[config.mk]
export PLATFORM = asap7
export DESIGN_NAME = datamover
export DESIGN_NICKNAME = d
export VERILOG_FILES = /design/src/rtl/datamover_pkg.sv /design/src/rtl/datamover_job_fifo.sv /design/src/rtl/datamover.sv
export SDC_FILE = /design/constraint.sdc
export NUM_CORES = 1
export LEC_CHECK = 0
export ABC_CLOCK_PERIOD_IN_PS = 320
export BUFFER_PORTS_ARGS = -buffer_cell BUFx2_ASAP7_75t_R
export CORE_MARGIN = 0.5
export CORE_UTILIZATION = 54
export CORNER = BC
export CTS_CLUSTER_SIZE = 12
export DETAILED_ROUTE_END_ITERATION = 10
export MAX_ROUTING_LAYER = M5
export PLACE_DENSITY = 0.78
export SLEW_MARGIN = 20
export SYNTH_ARGS = -nofsm -noshare
export SYNTH_HDL_FRONTEND = slang
export SYNTH_SLANG_ARGS = --single-unit
export TNS_END_PERCENT = 100
[constraint.sdc]
# times in ps, capacitances in fF
create_clock -name clk_i -period 320 [get_ports clk_i]
set_clock_uncertainty 10 [all_clocks]
set_input_delay 32 -clock clk_i [delete_from_list [all_inputs] [get_ports clk_i]]
set_output_delay 32 -clock clk_i [all_outputs]
set_load 0.5 [all_outputs]
[src/rtl/datamover_pkg.sv]
// Shared definitions for the datamover: register map, job FSM states and job descriptor.
package datamover_pkg;

    localparam int unsigned REG_AW = 9;

    localparam logic [REG_AW-1:0] REG_TRIGGER    = 9'h000;
    localparam logic [REG_AW-1:0] REG_STATUS     = 9'h004;
    localparam logic [REG_AW-1:0] REG_SOFT_CLEAR = 9'h008;
    localparam logic [REG_AW-1:0] REG_SRC        = 9'h040;
    localparam logic [REG_AW-1:0] REG_DST        = 9'h044;
    localparam logic [REG_AW-1:0] REG_LEN        = 9'h048;

    typedef enum logic [2:0] {
        ST_IDLE,
        ST_LOAD,
        ST_RD,
        ST_RWAIT,
        ST_WR,
        ST_DONE
    } state_e;

    typedef struct packed {
        logic [31:0] src;
        logic [31:0] dst;
        logic [31:0] len;
    } job_t;

    // Byte-enable merge of a 32-bit peripheral write into a config register.
    function automatic logic [31:0] be_merge(input logic [31:0] old_val,
                                             input logic [31:0] new_val,
                                             input logic [3:0]  be);
        logic [31:0] res;
        res = old_val;
        for (int b = 0; b < 4; b++) begin
            if (be[b]) res[8*b +: 8] = new_val[8*b +: 8];
        end
        return res;
    endfunction

endpackage

[src/rtl/datamover_job_fifo.sv]
// Pending-job queue: DEPTH-entry synchronous FIFO of job descriptors with occupancy count.
module datamover_job_fifo
    import datamover_pkg::*;
#(
    parameter int unsigned DEPTH = 2
) (
    input  logic       clk_i,
    input  logic       rst_ni,
    input  logic       clear,
    input  logic       push,
    input  logic       pop,
    input  job_t       din,
    output job_t       dout,
    output logic       full,
    output logic       empty,
    output logic [7:0] count
);

    localparam int unsigned PTR_W = (DEPTH > 1) ? $clog2(DEPTH) : 1;
    localparam int unsigned CNT_W = $clog2(DEPTH + 1);

    job_t             mem [DEPTH];
    logic [PTR_W-1:0] wptr;
    logic [PTR_W-1:0] rptr;
    logic [CNT_W-1:0] cnt;
    logic             push_ok;
    logic             pop_ok;

    function automatic logic [PTR_W-1:0] ptr_next(input logic [PTR_W-1:0] p);
        return (p == PTR_W'(DEPTH - 1)) ? '0 : p + PTR_W'(1);
    endfunction

    assign full    = (cnt == CNT_W'(DEPTH));
    assign empty   = (cnt == '0);
    assign count   = 8'(cnt);
    assign dout    = mem[rptr];
    assign push_ok = push && !full;
    assign pop_ok  = pop && !empty;

    always_ff @(posedge clk_i or negedge rst_ni) begin
        if (!rst_ni) begin
            wptr <= '0;
            rptr <= '0;
            cnt  <= '0;
        end else if (clear) begin
            wptr <= '0;
            rptr <= '0;
            cnt  <= '0;
        end else begin
            if (push_ok) wptr <= ptr_next(wptr);
            if (pop_ok)  rptr <= ptr_next(rptr);
            if (push_ok && !pop_ok)      cnt <= cnt + CNT_W'(1);
            else if (!push_ok && pop_ok) cnt <= cnt - CNT_W'(1);
        end
    end

    // Storage carries no reset; entries are only observed once written.
    always_ff @(posedge clk_i) begin
        if (push_ok && !clear) mem[wptr] <= din;
    end

endmodule

[src/rtl/datamover.sv]
// Memory-to-memory copy engine: peripheral-programmed jobs, word-by-word TCDM read/write copy.
module datamover
    import datamover_pkg::*;
#(
    parameter int unsigned ID                  = 8,
    parameter int unsigned DW                  = 32,
    parameter int unsigned AW                  = 32,
    parameter int unsigned N_CORES             = 1,
    parameter int unsigned N_CONTEXT           = 2,
    parameter int unsigned MISALIGNED_ACCESSES = 0
) (
    input  logic               clk_i,
    input  logic               rst_ni,
    input  logic               test_mode_i,
    output logic [N_CORES-1:0] evt_o,

    input  logic               periph_req_i,
    output logic               periph_gnt_o,
    input  logic [31:0]        periph_add_i,
    input  logic               periph_wen_i,
    input  logic [3:0]         periph_be_i,
    input  logic [31:0]        periph_data_i,
    input  logic [ID-1:0]      periph_id_i,
    output logic [31:0]        periph_r_data_o,
    output logic               periph_r_valid_o,
    output logic [ID-1:0]      periph_r_id_o,

    output logic               tcdm_req_o,
    input  logic               tcdm_gnt_i,
    output logic [AW-1:0]      tcdm_add_o,
    output logic               tcdm_wen_o,
    output logic [DW/8-1:0]    tcdm_be_o,
    output logic [DW-1:0]      tcdm_data_o,
    input  logic [DW-1:0]      tcdm_r_data_i,
    input  logic               tcdm_r_valid_i,
    output logic               tcdm_r_ready_o,
    output logic               tcdm_user_o,
    output logic [ID-1:0]      tcdm_id_o,
    output logic [6:0]         tcdm_ecc_o,
    output logic               tcdm_ereq_o,
    output logic               tcdm_r_eready_o
);

    localparam int unsigned   BW        = DW / 8;
    localparam logic [AW-1:0] STRIDE    = AW'(BW);
    localparam logic [AW-1:0] ADDR_MASK = (MISALIGNED_ACCESSES != 0) ? '1 : ~AW'(BW - 1);

    state_e       state;
    logic [31:0]  src_q, dst_q, len_q;
    logic [AW-1:0] rd_ptr, wr_ptr;
    logic [31:0]  remain;

    logic [REG_AW-1:0] reg_addr;
    logic        acc, wr_acc, push, soft_clear, pop, busy;
    logic        fifo_full, fifo_empty;
    logic [7:0]  fifo_count;
    job_t        head;
    logic [31:0] rdata_c;
    logic        unused_inputs;

    assign tcdm_r_ready_o  = 1'b1;
    assign tcdm_user_o     = 1'b0;
    assign tcdm_id_o       = '0;
    assign tcdm_ecc_o      = '0;
    assign tcdm_ereq_o     = 1'b0;
    assign tcdm_r_eready_o = 1'b0;
    assign unused_inputs   = ^{test_mode_i, periph_add_i[31:REG_AW]};

    // A TRIGGER against a full queue is stalled until a job is popped.
    assign reg_addr     = periph_add_i[REG_AW-1:0];
    assign periph_gnt_o = periph_req_i &&
                          !(!periph_wen_i && (reg_addr == REG_TRIGGER) && fifo_full);
    assign acc          = periph_req_i && periph_gnt_o;
    assign wr_acc       = acc && !periph_wen_i;
    assign push         = wr_acc && (reg_addr == REG_TRIGGER);
    assign soft_clear   = wr_acc && (reg_addr == REG_SOFT_CLEAR);
    assign pop          = (state == ST_LOAD) && !soft_clear;
    assign busy         = (state != ST_IDLE) || !fifo_empty;

    always_comb begin
        rdata_c = '0;
        case (reg_addr)
            REG_STATUS: rdata_c = {16'h0, fifo_count, 7'h0, busy};
            REG_SRC:    rdata_c = src_q;
            REG_DST:    rdata_c = dst_q;
            REG_LEN:    rdata_c = len_q;
            default:    rdata_c = '0;
        endcase
    end

    datamover_job_fifo #(
        .DEPTH (N_CONTEXT)
    ) u_job_fifo (
        .clk_i  (clk_i),
        .rst_ni (rst_ni),
        .clear  (soft_clear),
        .push   (push),
        .pop    (pop),
        .din    ('{src: src_q, dst: dst_q, len: len_q}),
        .dout   (head),
        .full   (fifo_full),
        .empty  (fifo_empty),
        .count  (fifo_count)
    );

    // Peripheral response and config registers.
    always_ff @(posedge clk_i or negedge rst_ni) begin
        if (!rst_ni) begin
            periph_r_valid_o <= 1'b0;
            periph_r_id_o    <= '0;
            periph_r_data_o  <= '0;
            src_q            <= '0;
            dst_q            <= '0;
            len_q            <= '0;
        end else begin
            periph_r_valid_o <= acc;
            if (acc) begin
                periph_r_id_o   <= periph_id_i;
                periph_r_data_o <= periph_wen_i ? rdata_c : 32'h0;
            end
            if (wr_acc) begin
                case (reg_addr)
                    REG_SRC: src_q <= be_merge(src_q, periph_data_i, periph_be_i);
                    REG_DST: dst_q <= be_merge(dst_q, periph_data_i, periph_be_i);
                    REG_LEN: len_q <= be_merge(len_q, periph_data_i, periph_be_i);
                    default: ;
                endcase
            end
        end
    end

    // Job FSM; TCDM request fields only change on grant, so they hold during stalls.
    always_ff @(posedge clk_i or negedge rst_ni) begin
        if (!rst_ni) begin
            state       <= ST_IDLE;
            tcdm_req_o  <= 1'b0;
            tcdm_add_o  <= '0;
            tcdm_wen_o  <= 1'b0;
            tcdm_be_o   <= '0;
            tcdm_data_o <= '0;
            evt_o       <= '0;
            rd_ptr      <= '0;
            wr_ptr      <= '0;
            remain      <= '0;
        end else if (soft_clear) begin
            state      <= ST_IDLE;
            tcdm_req_o <= 1'b0;
            tcdm_wen_o <= 1'b0;
            tcdm_be_o  <= '0;
            evt_o      <= '0;
        end else begin
            case (state)
                ST_IDLE: begin
                    if (!fifo_empty) state <= ST_LOAD;
                end
                ST_LOAD: begin
                    rd_ptr <= AW'(head.src) + STRIDE;
                    wr_ptr <= AW'(head.dst);
                    remain <= head.len;
                    if (head.len == 32'd0) begin
                        state <= ST_DONE;
                        evt_o <= '1;
                    end else begin
                        state      <= ST_RD;
                        tcdm_req_o <= 1'b1;
                        tcdm_wen_o <= 1'b1;
                        tcdm_be_o  <= '1;
                        tcdm_add_o <= AW'(head.src) & ADDR_MASK;
                    end
                end
                ST_RD: begin
                    if (tcdm_gnt_i) begin
                        state      <= ST_RWAIT;
                        tcdm_req_o <= 1'b0;
                        tcdm_be_o  <= '0;
                    end
                end
                ST_RWAIT: begin
                    if (tcdm_r_valid_i) begin
                        state       <= ST_WR;
                        tcdm_data_o <= tcdm_r_data_i;
                        tcdm_req_o  <= 1'b1;
                        tcdm_wen_o  <= 1'b0;
                        tcdm_be_o   <= '1;
                        tcdm_add_o  <= wr_ptr & ADDR_MASK;
                        wr_ptr      <= wr_ptr + STRIDE;
                    end
                end
                ST_WR: begin
                    if (tcdm_gnt_i) begin
                        if (remain == 32'd1) begin
                            state      <= ST_DONE;
                            tcdm_req_o <= 1'b0;
                            tcdm_be_o  <= '0;
                            evt_o      <= '1;
                        end else begin
                            state      <= ST_RD;
                            remain     <= remain - 32'd1;
                            tcdm_wen_o <= 1'b1;
                            tcdm_add_o <= rd_ptr & ADDR_MASK;
                            rd_ptr     <= rd_ptr + STRIDE;
                        end
                    end
                end
                ST_DONE: begin
                    state <= ST_IDLE;
                    evt_o <= '0;
                end
                default: state <= ST_IDLE;
            endcase
        end
    end

endmodule

==> reports/qor.yml, run 1 <==
status:
  status: "complete, but fails checks"
  violations: "setup timing"
synthesis:
  synth_cells: 2542
  ys_types: 42
  synth-async-reset-ratio_pct: 62.1
  avgSynthCellArea_um2: 0.141
  ys_top_cells_by_count: "DFFASRHQNx1 (301), AO21x1 (257), AOI21x1 (234)"
  synth_most_common_cell: "DFFASRHQNx1"
  ys_top_cells_by_area: "DFFASRHQNx1 (32%), DFFHQNx1 (15%), AOI21x1 (7.6%), AO21x1 (6.3%), AND2x2 (5.2%)"
  yosysWarnings: 1
  synth_top_area_cell: "DFFASRHQNx1"
  ys_ff_latch: 485
  synth_top_area_share_pct: 31.8
  yosysSeqAreaShare_pct: 46.7
  ys.flop_type: "DFFASRHQNx1"
  netlist_area_um2: 359
drt:
  wl_m4_mm: 1.20
  wl_m2_mm: 3.15
  drcViolationCount: 0
  wl_mm: 9.30
  vias_per_cell: 7.80
  antenna_left: 0
  first_iter_violations: 836
  drt_pre_antenna_iters: 4
  wl_per_cell_um: 2.54
  wl_m3_mm: 4.65
  vias: 28605
timing:
  min_period_ps: 327
  fin_crit_sh_pct: 102
  rsz0062_at_grt: "yes"
  layout_setup_ws_ps: -6.73
  clock.fmax_mhz: 3060
  hold_violations: 0
  worstMarginPinSlew_ps: 218
  slew_headroom_pct: 31.9
  setup_viol: 33
  slew_viol_final: 0
worst_setup_path:
  worstPathCellList: "BUFx6f, BUFx3, AND2x2, AOI21x1, OR5x1, OR5x1, OR2x2, AND2x4, BUFx6f, BUFx12f, AND3x1, AO21x1"
  crit_type: "reg2reg"
  cp.required_ps: 377
  crit_path_max_fanout: 16
  cp_data_arrival_time_ps: 384
  cp-start-kind: "flop"
  cp_slowest_stage_delay_ps: 45
  cp_slowest_cell: "DFFASRHQNx1"
  end_kind: "flop"
clock_network:
  htree_num_levels: 2
  cts_buffer_depth: 3
  cts.sinks: 485
  cts_buffers: 46
  clock_latency_ps: 80
  clk_pin_slew_ps: 10
  cts_root_buf: "BUFx8"
  tritoncts: "built"
grt:
  grt_pass1_vias: 25637
  track_usage_pct: 20.1
  grt_max_degree: 76
  grt_pass1_wl_mm: 14.1
  grt_overflow: 0
floorplanning:
  start_util_pct: 54.5
  die_height_um: 26.8
  die_x_um: 26.8
  pin_count: 247
  core-area_um2: 659
  std_cell_rows: 95
  fp.dieArea_um2: 717
place:
  dp_cells: 3245
  io_buffers: 201
  place_congestion: 0.657
  dp_hpwl_mm: 6.33
worst_hold_path:
  hold_class: "in2reg"
run:
  cap_violations: 0
cells_and_area:
  fin_cells: 3666
  area_growth_pct: 22.3
  diodes: 0
  drive_above_1_share_pct: 36.6
  fillers: 2900
  nets: 3507
  final_core_util_pct: 66.6
power_and_ir_drop:
  p_leak_nw: 273
  peakVddDrop_v: 0.00825
  power_density_nw_per_um2: 21000
[worst max-delay path: cells and delay by family (launching register included)]
| kind | cells | cell delay [ps] |
|---|---|---|
| AND/OR/NAND/NOR | 6 | 153 |
| AO/OA/AOI/OAI | 2 | 27 |
| flip-flops | 1 | 45 |
| buffers and inverters | 4 | 71 |
[cell families (layout without fill, tap and decap cells)]
kind of cell | count (synthesis) | after routing | synth area share (%)
other | 2 | 322 | 0.0244
xor gates and xnor gates | 16 | 16 | 0.715
AOI/OAI and AO/OA | 874 | 874 | 26.7
DFF | 485 | 485 | 46.7
buffers and inverters | 399 | 964 | 6.64
and+or+nand+nor | 766 | 767 | 19.2
[sequential cells by signal, indices dropped and copies added (netlist names), 32 cells and up]
signal,count
remain,32
dst_q,32
src_q,32
tcdm_data_o,32
len_q,32
periph_r_data_o,32
u_job_fifo.mem,184
[final timing paths]
check | startpoint | depth (start not counted) | slack (ps) | endpoint
worst max-delay path | u_job_fifo.rptr | 12 | -7 | tcdm_data_o[24]
worst min-delay path | tcdm_r_data_i[3] | 6 | 4 | tcdm_data_o[3]
worst max register to register | u_job_fifo.rptr | 12 | -7 | tcdm_data_o[24]
worst min register to register | u_job_fifo.mem[0][74] | 1 | 25 | u_job_fifo.mem[0][74]
max in group asynchronous | rst_ni | 7 | 185 | remain[5]
min in group asynchronous | rst_ni | 6 | 10 | src_q[16]
[metrics by stage]
step                      hold WS, ps  TNS (ps)  power [mW]  instance area (um2)  setup WS [ps]
after detailed placement         25.2      -540        6.66                  395          -13.6
after global placement           24.8      -419        6.60                  395          -11.1
final                            3.89     -91.3        9.23                  439          -6.73
after floorplan                  5.10         0        5.77                  373         0.0692
after global routing             1.41      -184        9.44                  439          -7.54
after CTS                      0.0138         0        9.09                  438           1.17
[layout by cell type (no fill, tap or decap), drive strengths merged, types with 49 or more instances in the layout]
master and instances:
OA21 139, DFFASRHQN 301, DFFHQN 184, OAI21 49, NOR2 58, BUF 774, AO21 257, AOI21 234
AND3 190, INV 189, NAND2 160, AND2 217, TIEHI 302
[where the power goes]
group / total, mW / leakage, nW / internal [mW] / switching, mW
registers: 3.09 / 59.1 / 2.75 / 0.338
logic: 3.77 / 197 / 1.84 / 1.93
clock network: 2.37 / 16.4 / 1.42 / 0.945
total: 9.23 / 273 / 6.02 / 3.21
[metal layers]
metal | global-route usage (%) | vias up | share of wire (%)
M1 | - | 10181 | -
M2 | 37.0 | 15599 | 34
M7 | - | - | 0
M4 | 3.33 | 277 | 13
M5 | 3.19 | 0 | 3.2
M3 | 32.1 | 2548 | 50
M6 | - | 0 | 0
[cell type report]
| cell class | instances | area (um2) | area share, % |
|---|---|---|---|
| multi-input combinational | 1657 | 168 | 38.3 |
| inverter | 187 | 8.27 | 1.88 |
| sequential | 485 | 168 | 38.2 |
| timing repair buffer | 693 | 56.5 | 12.9 |
| tie | 322 | 14.1 | 3.21 |
| clock buffer | 81 | 16.8 | 3.83 |
| tap | 238 | 6.94 | 1.58 |
| clock inverter | 3 | 0.700 | 0.159 |
[what timing repair did]
| action | 4_1_cts | 5_1_grt |
|---|---|---|
| hold buffers | 325 | 2 |
| setup buffers | 3 | 2 |
| setup endpoints to repair | 61 | 59 |
| gates cloned | 1 | 4 |
| endpoints found under the hold margin | 289 | 2 |
| pin swaps | 0 | 13 |
Note: power is estimated with default switching activity, not from simulation.
==> run 2: changes to the inputs <==
Settings changed: BUFFER_PORTS_ARGS -buffer_cell BUFx2_ASAP7_75t_R to -buffer_cell BUFx4_ASAP7_75t_R, CTS_CLUSTER_DIAMETER set to 5.
==> run 2 against run 1 <==
  * The run still ends with setup timing unresolved
  * Worst setup slack improved by 1.5 ps
  * Wire length down 1.6%
  * Die area did not move
  * Worst hold slack gained 0.93 ps
  * Maximum frequency grew 0.45%
  * Total power up 13%
==> reports/qor.yml, run 2 (synthesis results as in run 1) <==
status:
  status: "complete, but fails checks"  # unchanged
  violations: "setup timing"  # unchanged
floorplanning:
  die_x_um: 26.8  # unchanged
  pin_count: 247  # unchanged
  core-area_um2: 659  # unchanged
  die_height_um: 26.8  # unchanged
  fp.dieArea_um2: 717  # unchanged
  std_cell_rows: 95  # unchanged
  start_util_pct: 54.5  # unchanged
cells_and_area:
  layout_common_cells: "TIEHIx1 (302), DFFASRHQNx1 (301), BUFx2 (278)"  # was BUFx2 (560), TIEHIx1 (302), DFFASRHQNx1 (301)
  largest_register_ffs: 184  # unchanged
  final_common_cell: "TIEHIx1"  # was BUFx2
  nets: 3480  # was 3507
  final_core_util_pct: 68.9  # was 66.6%
  largest-register: "u_job_fifo.mem"  # unchanged
  diodes: 0  # unchanged
  finalInstanceArea_um2: 454  # was 439 um2
  drive_above_1_share_pct: 36.3  # was 36.6%
  area_growth_pct: 26.5  # was 22.3%
drt:
  first_iter_violations: 831  # was 836
  antenna_left: 0  # unchanged
  wl_per_cell_um: 2.50  # was 2.54 um
  vias_per_cell: 7.72  # was 7.80
  wl_mm: 9.16  # was 9.30 mm
  drt_pre_antenna_iters: 4  # unchanged
  drcViolationCount: 0  # unchanged
  vias: 28219  # was 28605
timing:
  min_period_ps: 325  # was 327 ps
  hold_violations: 0  # unchanged
  rsz0062_at_grt: "yes"  # unchanged
  fin_hold_ws_ps: 4.81  # was 3.89 ps
  slew_viol_final: 0  # unchanged
  layout_setup_ws_ps: -5.26  # was -6.73 ps
  clock.fmax_mhz: 3070  # was 3060 MHz
  worstMarginPinSlew_ps: 238  # was 218 ps
  fin_crit_sh_pct: 102  # about the same
  setup_viol: 47  # was 33
  slew_headroom_pct: 25.5  # was 31.9%
worst_hold_path:
  hold_class: "in2reg"  # unchanged
clock_network:
  htree_num_levels: 3  # was 2
  cts_root_buf: "BUFx8"  # unchanged
  cts.sinks: 485  # unchanged
  cts_buffers: 66  # was 46
  clk_pin_slew_ps: 10  # about the same
  cts_buffer_depth: 3  # unchanged
  clock_latency_ps: 73  # was 80 ps
  tritoncts: "built"  # unchanged
worst_setup_path:
  cp-start-kind: "flop"  # unchanged
  cp_slowest_cell: "DFFASRHQNx1"  # unchanged
  crit_path_max_fanout: 8  # was 16
  crit_type: "reg2reg"  # unchanged
  cp_data_arrival_time_ps: 370  # was 384 ps
  cp.buffers_inverters: 5  # was 4
  worstPathCellList: "BUFx3, BUFx6f, BUFx12f, AND2x2, AOI21x1, OR5x1, OR5x1, OR2x2, BUFx3, AND2x4, BUFx3, OA211x2, AOI21x1"  # was BUFx6f, BUFx3, AND2x2, AOI21x1, OR5x1, OR5x1, OR2x2, AND2x4, BUFx6f, BUFx12f, AND3x1, AO21x1
  end_kind: "flop"  # unchanged
  cp.required_ps: 365  # was 377 ps
  cp_slowest_stage_delay_ps: 42  # was 45 ps
  path_delay_family: "simple AND/OR/NAND/NOR gates"  # unchanged
  cpMostUsedCell: "BUFx3"
grt:
  grt_pass1_vias: 25396  # was 25637
  grt_max_degree: 120  # was 76
  grt_pass1_wl_mm: 13.8  # was 14.1 mm
  grt_overflow: 0  # unchanged
  track_usage_pct: 19.6  # was 20.1%
power_and_ir_drop:
  power_density_nw_per_um2: 23100  # was 21000 nW/um2
  p_leak_nw: 290  # was 273 nW
  peakVddDrop_v: 0.0107  # was 0.00825 V
place:
  io_buffers: 201  # unchanged
  placed_area_um2: 401  # was 395 um2
  dp_hpwl_mm: 6.29  # was 6.33 mm
  place_congestion: 0.653  # was 0.657
run:
  cap_violations: 0  # unchanged
## run 2: cell types whose count changed in the layout (fill, tap and decap cells not counted), sizes merged
cell | previous run | this run
BUF | 774 | 737
INV | 189 | 209
CKINVDC | 1 | 8
## run 2: path summary, 6_finish.rpt
| path | startpoint | endpoint | slack, ps | cells after the start |
|---|---|---|---|---|
| worst max-delay path | u_job_fifo.rptr | tcdm_add_o[14] | -5 | 13 |
| worst min-delay path | periph_req_i | periph_r_data_o[7] | 5 | 4 |
| worst max register to register | u_job_fifo.rptr | tcdm_add_o[14] | -5 | 13 |
| worst min register to register | u_job_fifo.mem[0][93] | u_job_fifo.mem[0][93] | 25 | 1 |
| max in group asynchronous | rst_ni | periph_r_valid_o | 155 | 7 |
| min in group asynchronous | rst_ni | dst_q[16] | 13 | 6 |
## run 2: cell type report
class                      count  area (um2)
clock buffer                  91        24.9
fill                        2859         205
tap                          238        6.94
sequential                   485         168
clock inverter                30        4.86
timing repair buffer         646        59.2
tie                          322        14.1
inverter                     187        8.22
multi-input combinational   1657         168
## run 2: power breakdown
group | internal (mW) | switching [mW]
Sequential | 2.76 | 0.332
Clock | 2.25 | 1.21
Combinational | 1.99 | 1.93
Total | 6.99 | 3.48
## run 2: worst register-to-register path: stages, from the launching register on
cell         delay, ps
DFFASRHQNx1         42
BUFx3               18
BUFx6f              17
BUFx12f             15
AND2x2              18
AOI21x1             10
OR5x1               31
OR5x1               40
OR2x2               23
BUFx3               15
AND2x4              17
BUFx3               14
OA211x2             27
AOI21x1             10
## run 2: what timing repair did
action | in CTS | in global routing
hold buffers | 271 | 0
endpoints found under the setup margin | 54 | 54
gates resized for setup | 6 | 32
hold endpoints to repair | 378 | 0
pin swaps | 1 | 41
setup buffers | 2 | 16
cloned | 0 | 6
## run 2: stage by stage
| step | power (mW) | setup TNS, ps | instances | worst slack (ps) |
|---|---|---|---|---|
| floorplan | 5.77 | 0 | 2862 | 0.0692 |
| global placement | 6.69 | -252 | 3240 | -11.2 |
| detailed placement | 6.75 | -267 | 3240 | -12.0 |
| CTS | 10.3 | -2.01 | 3634 | -0.596 |
| global route | 10.7 | -435 | 3656 | -10.7 |
| finish | 10.5 | -80.9 | 3656 | -5.26 |
## run 2: routing by layer
metal / global-route usage, % / vias to the layer above / wire length, um
M1: - / 10144 / -
M2: 36.6 / 15477 / 3150
M3: 31.2 / 2325 / 4600
M4: 3.06 / 273 / 1140
M5: 3.09 / 0 / 263
M6: - / 0 / 0
M7: - / - / 0
==> run 3: changes to the inputs <==
Settings changed: BUFFER_PORTS_ARGS -buffer_cell BUFx4_ASAP7_75t_R to -buffer_cell BUFx2_ASAP7_75t_R.
==> run 3 against run 2 <==
  * The run still ends with setup timing unresolved
  * Worst setup slack got worse by 4.3 ps
  * Design area fell by 0.74%
  * Total power fell by 2.8%
  * Combinational power fell by 2%
  * First-iteration DRC count rose by 1.6%
  * Final cell count rose by 1.7%
  * Worst hold slack got worse by 1.0 ps
  * Clock power fell by 6.4%
  * Global-route usage rose by 0.92 points
  * Largest power group unchanged
==> reports/qor.yml, run 3 (synthesis results as in run 1) <==
cells_and_area:
  fillers: 2848  # was 2859
  layout_common_cells: "BUFx2 (559), TIEHIx1 (302), DFFASRHQNx1 (301)"  # was TIEHIx1 (302), DFFASRHQNx1 (301), BUFx2 (278)
  multi_input_area_um2: 168  # about the same
  nets: 3546  # was 3480
  area_growth_pct: 25.6  # was 26.5%
  fin_cells: 3718  # was 3656
  largest-register: "u_job_fifo.mem"  # unchanged
  drive_above_1_share_pct: 37.6  # was 36.3%
  diodes: 0  # unchanged
  ff_latch_area_um2: 168  # unchanged
  final_core_util_pct: 68.4  # was 68.9%
  largest_register_ffs: 184  # unchanged
  final_common_cell: "BUFx2"  # was TIEHIx1
timing:
  rsz0062_at_grt: "yes"  # unchanged
  min_period_ps: 330  # was 325 ps
  worstMarginPinSlew_ps: 222  # was 238 ps
  layout_setup_ws_ps: -9.57  # was -5.26 ps
  hold_violations: 0  # unchanged
  fin_hold_ws_ps: 3.82  # was 4.81 ps
  slew_headroom_pct: 30.6  # was 25.5%
  slew_viol_final: 0  # unchanged
  fin_crit_sh_pct: 103  # was 102%
  setup_viol: 46  # was 47
  clock.fmax_mhz: 3030  # was 3070 MHz
clock_network:
  clock_latency_ps: 84  # was 73 ps
  cts_root_buf: "BUFx8"  # unchanged
  cts.sinks: 485  # unchanged
  tritoncts: "built"  # unchanged
  cts_buffer_depth: 3  # unchanged
  clk_pin_slew_ps: 10  # about the same
  cts_buffers: 59  # was 66
  htree_num_levels: 2  # was 3
grt:
  grt_pass1_vias: 26120  # was 25396
  grt_overflow: 0  # unchanged
  grt_pass1_wl_mm: 14.4  # was 13.8 mm
  grt_max_degree: 76  # was 120
  track_usage_pct: 20.6  # was 19.6%
drt:
  wl_m4_mm: 1.24  # was 1.14 mm
  drt_pre_antenna_iters: 4  # unchanged
  vias: 29007  # was 28219
  wl_per_cell_um: 2.56  # was 2.50 um
  wl_mm: 9.53  # was 9.16 mm
  antenna_left: 0  # unchanged
  vias_per_cell: 7.80  # was 7.72
  wl_m3_mm: 4.87  # was 4.60 mm
  first_iter_violations: 844  # was 831
  wl_m2_mm: 3.13  # was 3.15 mm
  drcViolationCount: 0  # unchanged
floorplanning:
  fp.dieArea_um2: 717  # unchanged
  start_util_pct: 54.5  # unchanged
  die_height_um: 26.8  # unchanged
  std_cell_rows: 95  # unchanged
  pin_count: 247  # unchanged
  core-area_um2: 659  # unchanged
  die_x_um: 26.8  # unchanged
power_and_ir_drop:
  p_seq_share_pct: 30.4  # was 29.5%
  p_sw_mw: 3.42  # was 3.48 mW
  power_density_nw_per_um2: 22600  # was 23100 nW/um2
  peakVddDrop_v: 0.00859  # was 0.0107 V
  clockPowerShare_pct: 31.8  # was 33.0%
  p_leak_nw: 283  # was 290 nW
  fin_total_pwr_mw: 10.2  # was 10.5 mW
  p_comb_share_pct: 37.8  # was 37.5%
  switching_share_pct: 33.6  # was 33.2%
  p_int_mw: 6.75  # was 6.99 mW
worst_setup_path:
  cp.required_ps: 372  # was 365 ps
  cpMostUsedCell: "BUFx6f"  # was BUFx3
  worstPathCellList: "BUFx6f, INVx6, BUFx12f, BUFx6f, AO221x1, AND2x2, OR4x1, OR4x2, BUFx3, OR2x2, XNOR2x2, AO21x1"  # was BUFx3, BUFx6f, BUFx12f, AND2x2, AOI21x1, OR5x1, OR5x1, OR2x2, BUFx3, AND2x4, BUFx3, OA211x2, AOI21x1
  r2r_slack_ps: -10  # was -5 ps
  crit_type: "reg2reg"  # unchanged
  crit_path_max_fanout: 14  # was 8
  cp-start-kind: "flop"  # unchanged
  end_kind: "flop"  # unchanged
  cp_slowest_cell: "DFFASRHQNx1"  # unchanged
  cp_data_arrival_time_ps: 381  # was 370 ps
  cp_slowest_stage_delay_ps: 45  # was 42 ps
status:
  violations: "setup timing"  # unchanged
  status: "complete, but fails checks"  # unchanged
place:
  io_buffers: 201  # unchanged
  pre_cts_ws_ps: -13.6  # was -12.0 ps
  place_congestion: 0.657  # was 0.653
  dp_cells: 3245  # was 3240
  dp_hpwl_mm: 6.33  # was 6.29 mm
worst_hold_path:
  hold_class: "in2reg"  # unchanged
run:
  cap_violations: 0  # unchanged
run 3: worst max-delay path: cells and delay by family, from the launching register on:
| kind | cells | cell delay [ps] |
|---|---|---|
| AND/OR/NAND/NOR | 4 | 102 |
| buffers and inverters | 5 | 81 |
| flip-flops | 1 | 45 |
| AO/OA/AOI/OAI | 2 | 42 |
| XOR/XNOR | 1 | 21 |
run 3: worst paths after layout:
kind,start,to,cells past startpoint
max in group asynchronous,rst_ni,remain[9],7
worst max-delay path,u_job_fifo.rptr,rd_ptr[22],12
worst min register to register,u_job_fifo.mem[0][68],u_job_fifo.mem[0][68],1
worst max register to register,u_job_fifo.rptr,rd_ptr[22],12
min in group asynchronous,rst_ni,tcdm_data_o[23],6
worst min-delay path,periph_data_i[14],dst_q[14],6
run 3: layout make-up:
| cell class | count | share of cell area (%) |
|---|---|---|
| inverter | 187 | 1.84 |
| timing repair buffer | 720 | 13.1 |
| clock buffer | 88 | 5.22 |
| tap | 238 | 1.54 |
| sequential | 485 | 37.2 |
| multi-input combinational | 1656 | 37.3 |
| clock inverter | 22 | 0.644 |
| tie | 322 | 3.12 |
run 3: power groups by stage:
stage / Sequential (mW) / Combinational [mW] / Clock [mW]
after floorplan: 3.09 / 2.68 / 0
after global placement: 3.12 / 3.47 / 0
after detailed placement: 3.13 / 3.52 / 0
after CTS: 3.08 / 3.67 / 3.22
after global routing: 3.11 / 3.97 / 3.32
final: 3.09 / 3.84 / 3.24
run 3: timing repair:
item                                    CTS  global route
pin swaps                                 1            43
setup buffers                             3             5
cloned                                    2             4
hold endpoints to repair                386             7
hold buffers                            348             1
endpoints found under the setup margin   61            67
run 3: stage by stage:
stage	TNS [ps]	area, um2
final	-139	451
after global routing	-390	451
after CTS	0	448
after detailed placement	-540	395
after global placement	-419	395
after floorplan	0	373
run 3: routing by layer:
layer,vias up,global-route usage [%],share of wire [%]
M7,-,-,0
M6,0,-,0
M5,0,3.24,2.9
M4,283,3.37,13
M3,2691,33.5,51
M2,15762,37.1,33
M1,10271,-,-
